### config.mk
export PLATFORM = ihp-sg13g2
export DESIGN_NAME = adc_channel_averager
export DESIGN_NICKNAME = d
export VERILOG_FILES = /design/src/rtl/adc_channel_averager.sv
export SDC_FILE = /design/constraint.sdc
export NUM_CORES = 1
export LEC_CHECK = 0
export ABC_AREA = 1
export BUFFER_PORTS_ARGS = -buffer_cell sg13g2_buf_4
export CAP_MARGIN = 10
export CORE_MARGIN = 20
export CORE_UTILIZATION = 30
export CTS_BUF_LIST = sg13g2_buf_4
export CTS_CLUSTER_SIZE = 6
export DETAILED_ROUTE_END_ITERATION = 6
export PLACE_DENSITY = 0.43
export SETUP_SLACK_MARGIN = 0.1
export SLEW_MARGIN = 20
export SYNTH_ARGS = -nofsm -noshare
export SYNTH_HDL_FRONTEND = slang
export SYNTH_SLANG_ARGS = --single-unit
### constraint.sdc
create_clock -name clk_2d5m -period 2.7 [get_ports clk_2d5m]
set_input_delay 0.135 -clock clk_2d5m [delete_from_list [all_inputs] [get_ports clk_2d5m]]
set_output_delay 0.135 -clock clk_2d5m [all_outputs]
set_load 0.02 [all_outputs]
### src/rtl/adc_channel_averager.sv
// Per-channel block averager for the ADC sample stream.
// Eight independent accumulators, a completion strobe and a registered read port.
module adc_channel_averager #(
  parameter int DATA_W = 12,
  parameter int CH_W   = 3,
  parameter int LOG2_N = 3
) (
  input  logic                 clk_2d5m,
  input  logic                 rst,
  input  logic                 sample_valid,
  input  logic [DATA_W-1:0]    sample_data,
  input  logic [CH_W-1:0]      sample_ch,
  input  logic                 clear,
  input  logic [CH_W-1:0]      rd_ch,
  output logic [DATA_W-1:0]    rd_data,
  output logic                 rd_valid,
  output logic                 avg_rdy,
  output logic [CH_W-1:0]      avg_ch,
  output logic [DATA_W-1:0]    avg_data,
  output logic [(1<<CH_W)-1:0] ch_valid
);

  localparam int NCH = 1 << CH_W;
  localparam int AW  = DATA_W + LOG2_N;

  logic              v_q;
  logic [AW-1:0]     acc_q [NCH];
  logic [LOG2_N-1:0] cnt_q [NCH];
  logic [DATA_W-1:0] avg_q [NCH];
  logic [NCH-1:0]    ch_valid_q;
  logic              avg_rdy_q;
  logic [CH_W-1:0]   avg_ch_q;
  logic [DATA_W-1:0] avg_data_q;
  logic [DATA_W-1:0] rd_data_q;
  logic              rd_valid_q;

  logic              accept;
  logic              last;
  logic [AW-1:0]     sum_d;
  logic [DATA_W-1:0] avg_d;

  // Rising edge of the ready level marks exactly one new sample
  always_comb begin
    accept = sample_valid & ~v_q;
    last   = &cnt_q[sample_ch];
    sum_d  = acc_q[sample_ch] + AW'(sample_data);
    avg_d  = sum_d[AW-1:LOG2_N];
  end

  always_ff @(posedge clk_2d5m or negedge rst) begin
    if (!rst) begin
      v_q        <= 1'b0;
      ch_valid_q <= '0;
      avg_rdy_q  <= 1'b0;
      avg_ch_q   <= '0;
      avg_data_q <= '0;
      rd_data_q  <= '0;
      rd_valid_q <= 1'b0;
      for (int i = 0; i < NCH; i++) begin
        acc_q[i] <= '0;
        cnt_q[i] <= '0;
        avg_q[i] <= '0;
      end
    end else begin
      v_q       <= sample_valid;
      avg_rdy_q <= 1'b0;
      if (clear) begin
        ch_valid_q <= '0;
        rd_data_q  <= '0;
        rd_valid_q <= 1'b0;
        for (int i = 0; i < NCH; i++) begin
          acc_q[i] <= '0;
          cnt_q[i] <= '0;
          avg_q[i] <= '0;
        end
      end else begin
        rd_data_q  <= avg_q[rd_ch];
        rd_valid_q <= ch_valid_q[rd_ch];
        if (accept) begin
          if (last) begin
            avg_q[sample_ch]      <= avg_d;
            acc_q[sample_ch]      <= '0;
            cnt_q[sample_ch]      <= '0;
            ch_valid_q[sample_ch] <= 1'b1;
            avg_rdy_q             <= 1'b1;
            avg_ch_q              <= sample_ch;
            avg_data_q            <= avg_d;
          end else begin
            acc_q[sample_ch] <= sum_d;
            cnt_q[sample_ch] <= cnt_q[sample_ch] + 1'b1;
          end
        end
      end
    end
  end

  assign rd_data  = rd_data_q;
  assign rd_valid = rd_valid_q;
  assign avg_rdy  = avg_rdy_q;
  assign avg_ch   = avg_ch_q;
  assign avg_data = avg_data_q;
  assign ch_valid = ch_valid_q;

endmodule
# After elaboration in Yosys (flattened, before gate mapping)
# Cells that the tools add are included.
# word_totals
register_bits	278
input_bits	22
out_inout_bits	37
elab_cells	95
# classes
n_addsub	2
n_lt_le_gt_ge	6
muxes	39
bitwise	10
reduce_logical	7
# op_table
op	n
2-to-1 mux 120 bit	3
2-to-1 mux 96 bit	3
bitwise AND 120 bit	1
bitwise mux 120 bit	1
NOT 120 bit	1
bitwise mux 96 bit	1
2-to-1 mux 24 bit	3
2-to-1 mux 12 bit	4
binary-select mux 15 bit (select 3 bit)	1
demux 15 bit (select 3 bit)	1
2-to-1 mux 15 bit	3
binary-select mux 12 bit (select 3 bit)	1
demux 12 bit (select 3 bit)	1
bitwise AND 24 bit	1
bitwise mux 24 bit	1
2-to-1 mux 8 bit	3
NOT 24 bit	1
adder 15 x 12 -> 15 bit	1
binary-select mux 3 bit (select 3 bit)	1
demux 3 bit (select 3 bit)	1
2-to-1 mux 3 bit	3
>= comparator 4 bit, second input constant	2
less-than comparator 3 x 4 -> 1 bit, second input constant	2
NOT 3 -> 4 bit	2
other kinds (14)	22

# Depth between registers and ports, before layout
# logic_depth
ltp_word	10
mapped_depth	29
mapped_depth_nobuf	24

# Worst setup path before layout
# No wires, ideal clock.
# synth_timing
path_kind	input port to flip-flop
startpoint	input port sample_ch[0]
endpoint	register avg_data_q[11], in the netlist avg_data[11]
setup_time_ns	0.126
t_arrival_ns	1.872
required_time_ns	2.574
slack_ns	0.702
cell_stages	27
n_path_buf	4
path_cell_list	buf_8 inv_4 nor2b_2 buf_8 nand2_1 nand2_1 nor2_1 nand2_2 nand2_1 o21ai_1 nand2_2 nand2_2 nand2_2 nand2_2 nand2_2 nand3_1 nand3_1 nand2_2 nand2_2 nand2_2 nand2_2 nand2_2 nand2_2 xnor2_1 buf_4 buf_4 a21oi_1
# synth_between
elab_chain_cells	5
elab_cells_between_ends	9
cone_classes	add/sub: 1; mux: 6; bitwise: 1; reduce/logical: 1
# synth_rtl
item	line	text
from (decl)	12	input logic [CH_W-1:0] sample_ch,
NOT 3 -> 4 bit (not written as such) (*)	45, 46	
binary-select mux 15 bit (select 3 bit) or binary-select mux 3 bit (select 3 bit) (tied branches)	46, 45	
2-to-1 mux 15 bit (not written as such) or 2-to-1 mux 3 bit (tied branches) (2 in a row)	46, 45	
adder 15 x 12 -> 15 bit or AND reduction 5 bit (tied branches)	n/a	
to (signal assigned)	87	avg_data_q <= avg_d;
to (decl)	33	logic [DATA_W-1:0] avg_data_q;
# Every way passes the cells marked *; elsewhere a longest branch is shown, timed or not. The select of a mux whose other input is x is not followed.
# A chain may end at the register's enable or synchronous reset.

# Final worst setup path
# layout_timing
startpoint	input port sample_ch[2]
endpoint	register avg_ch_q[0], in the netlist avg_ch[0]
# layout_between
elab_chain_cells	5
# layout_rtl
item	line	text
NOT 3 -> 4 bit (not written as such)	45	last = &cnt_q[sample_ch];
binary-select mux 3 bit (select 3 bit)	45	
2-to-1 mux 3 bit (not written as such) (2 in a row)	45	
AND reduction 5 bit (no source line)	n/a	
to (signal assigned)	86	avg_ch_q <= sample_ch;
to (decl)	32	logic [CH_W-1:0] avg_ch_q;
# Every way passes these cells. The select of a mux whose other input is x is not followed.

==> flow_metrics.env <==
export IMPL_regToRegSetupSlack_ps=480
export IMPL_antenna_found_initial=1
export IMPL_p_clk_frac=0.245
export IMPL_path_clk_slew_ps=50
export IMPL_crit_family="buffers and inverters"
export IMPL_area_growth_synth_to_final_pct=12.8
export IMPL_synthCells=1517
export IMPL_maxCapViolations=0
export IMPL_dp_hpwl_mm=51.4
export IMPL_yosysTopAreaCell="dfrbpq_1"
export IMPL_p_int_mw=6.69
export IMPL_first_pass_iters=5
export IMPL_slew_violations=0
export IMPL_cts_buffer_depth=3
export IMPL_vias_per_cell=6.48
export IMPL_leakagePower_nw=3340
export IMPL_synthFlopType="dfrbpq_1"
export IMPL_crit_path_start_kind="input pin"
export IMPL_fin_worst_skew_ps=31.8
export IMPL_ys_warn_count=1
export IMPL_status="finished, final reports clean"
export IMPL_dieHeight_microns=324
export IMPL_die_w_microns=324
export IMPL_timing_fmax_mhz=411
export IMPL_first_iter_violations=623
export IMPL_cp_end_kind="flop"
export IMPL_core_area_sq_um=79200
export IMPL_syn_avg_cell_area_sq_um=15.9
export IMPL_crit_fanout=8
export IMPL_gp_congestion=0.481
export IMPL_r2r_cells=22
export IMPL_post_synth_num_cell_types=32
export IMPL_cts_made_buffers=62
export IMPL_rsz0062_at_grt="yes"
export IMPL_swShare=0.181
export IMPL_final_core_util=0.344
export IMPL_drv_fanout=0
export IMPL_hold_viol_final=0
export IMPL_grt_overflow_total=0
export IMPL_h_tree_depth=3
export IMPL_grt_pass1_wl_mm=96.7
export IMPL_setup_viol=0
export IMPL_ir_worst_vdd_mv=10.7
export IMPL_drt_metal2_wl_mm=33.2
export IMPL_seq_power_share=0.690
export IMPL_wl_metal4_mm=1.47
export IMPL_power_density_nw_per_um2=300
export IMPL_layout_drive_gt1_share=0.117
export IMPL_wl_per_cell_microns=36.8
export IMPL_slew_headroom=0.778
export IMPL_port_buffers=58
export IMPL_holdCritStartpoint="clear"
export IMPL_worstSetupPathType="in2reg"
export IMPL_setup_worst_path_start="sample_ch[2]"
export IMPL_r2r_end="avg_q[59]"
export IMPL_syn_cell_area_sq_um=24100
export IMPL_required_ps=2970
export IMPL_initial_core_util=0.305
export IMPL_p_comb_frac=0.065
export IMPL_cp_num_buf_inv=8
export IMPL_route_metal3_wl_mm=32.0
export IMPL_tightestPinTransition_ps=558
export IMPL_ys_top_cells_by_area="dfrbpq_1, o21ai_1, nand2_1, nor2_1, inv_1"
export IMPL_cts_tree="built"
export IMPL_timing_setup_tns_ps=0
export IMPL_worstHoldPathType="in2reg"
export IMPL_dieArea_sq_um=105000
export IMPL_worstPathArrival_ps=2700
export IMPL_r2r_start="acc_q[105]"
export IMPL_ios=59
export IMPL_synth_most_common_cell="nand2_1"
export IMPL_yosysSeqAreaShare=0.564
export IMPL_routed_wl_mm=66.7
export IMPL_clk_latency_ps=450
export IMPL_synth_nets=1539
export IMPL_p_sw_mw=1.48
export IMPL_synth_seq_cells=278
export IMPL_num_vias=11700
export IMPL_clock_sinks=278
export IMPL_diodes=0
export IMPL_fin_crit_sh=0.902
export IMPL_row_count=74
export IMPL_hold_ws_ps=56.3
export IMPL_hold_path_depth=4
export IMPL_drtAntennaViolNets=0
export IMPL_cpPeakStageDelay_ps=370
export IMPL_clockRootBuffer="buf_4"
export IMPL_drc_errors=0
export IMPL_globalRouteTotalUtil=0.0835
export IMPL_worstPathCellList="dlygate4sd3_1 -> buf_4 -> nor2_2 -> nand2_2 -> inv_4 -> buf_1 -> a22oi_1 -> and2_1 -> nand2_1 -> nand2_1 -> inv_1 -> nand2_1 -> nor2_1 -> buf_2 -> buf_1 -> buf_1 -> nor2_1 -> a21oi_1"
export IMPL_slowest_stage="dlygate4sd3_1"
export IMPL_min_to="acc_q[32]"
export IMPL_grt_max_degree=9
export IMPL_layout_min_cycle_time_ps=2440
export IMPL_grt_pass1_vias=12200
export IMPL_yosys_area_top_type_share=0.564
export IMPL_n_tap_cell=0
export IMPL_final_nets=1800
export IMPL_synthTopCellsByCount="nand2_1, o21ai_1, dfrbpq_1"
==> state kept, by name, indices dropped and copies added, names as in the netlist <==
signal,cells
acc_q,120
avg_data,12
avg_ch,3
cnt_q,24
avg_rdy,1
avg_q,96
rd_valid,1
rd_data,12
ch_valid,8
v_q,1
==> worst max path at each step <==
stage                               to  slack (ps)  cells after the start
after detailed placement     avg_ch[0]          60                     18
final                        avg_ch[0]         260                     18
after global placement       avg_ch[0]         -60                     17
after CTS                    avg_ch[0]         140                     18
after global routing         avg_ch[0]          60                     17
after floorplan           avg_data[11]         700                     27
==> layout make-up <==
class	count	area (sq um)
fillers	5261	52000
flip-flops and latches	278	13600
multi-input cells	998	8880
repair buffers	285	2750
clock buffers	65	943
inverters	153	858
clock inverters	31	185
==> power by group through the flow <==
| stage | clock (mW) | sequential (mW) | combinational (mW) |
|---|---|---|---|
| floorplan | 0 | 5.72 | 0.238 |
| global placement | 0 | 5.72 | 0.528 |
| detailed placement | 0 | 5.72 | 0.526 |
| CTS | 2.02 | 5.65 | 0.535 |
| global route | 2.19 | 5.64 | 0.587 |
| finish | 2.00 | 5.65 | 0.530 |
==> cell usage in the layout (no fill, tap or decap), drive strengths merged <==
cell type and instances:
nand3 41, xor2 7, inv 184, a22oi 73, a21oi 80, xnor2 4
nor2b 9, nor3 7, nand4 17, nor2 115, buf 343, o21ai 281
nand2b 17, nor4 2, nand2 302, and2 4, a21o 3, dlygate4sd3 7
a221oi 2, and4 1, mux2 24, or2 9, dfrbpq 278
==> logic make-up (layout without fill, tap and decap cells) <==
family,Yosys count,count (layout),share of synthesized area
AOI/OAI and AO/OA,439,439,0.171
xor gates and xnor gates,11,11,0.00661
buffers and inverters,241,534,0.0681
DFF,278,278,0.564
muxes,24,24,0.0180
and+or+nand+nor,524,524,0.172
==> per-stage QoR <==
step | area, sq um | worst slack (ps) | cells | power, mW
after floorplan | 24100 | 702 | 1517 | 5.96
after global placement | 26000 | -61.5 | 1705 | 6.25
after detailed placement | 26000 | 58.0 | 1705 | 6.25
after CTS | 27200 | 137 | 1808 | 8.20
after global routing | 27200 | 58.8 | 1810 | 8.42
final | 27200 | 265 | 1810 | 8.18
==> layer usage <==
| layer | part of all wire | vias to the layer above | GRT usage |
|---|---|---|---|
| Metal5 | 0.00021 | - | 0 |
| Metal4 | 0.022 | 2 | 0.000980 |
| Metal3 | 0.48 | 194 | 0.145 |
| Metal2 | 0.50 | 5706 | 0.192 |
| Metal1 | - | 5829 | - |
==> worst reg2reg max path, delay by kind of cell (launching register included) <==
kind            cells  stage delay (ps)
simple gates       18             1250
compound gates      2              280
buf+inv             1              220
flops               1              200
xor+xnor            1              140
==> timing repair <==
action,4_1_cts,5_1_grt
hold buffers,7,0
endpoints found under the setup margin,0,28
setup buffers,0,2
gates resized for setup,0,2
hold endpoints to repair,8,0
No activity file was read; power rests on OpenSTA's default activity.
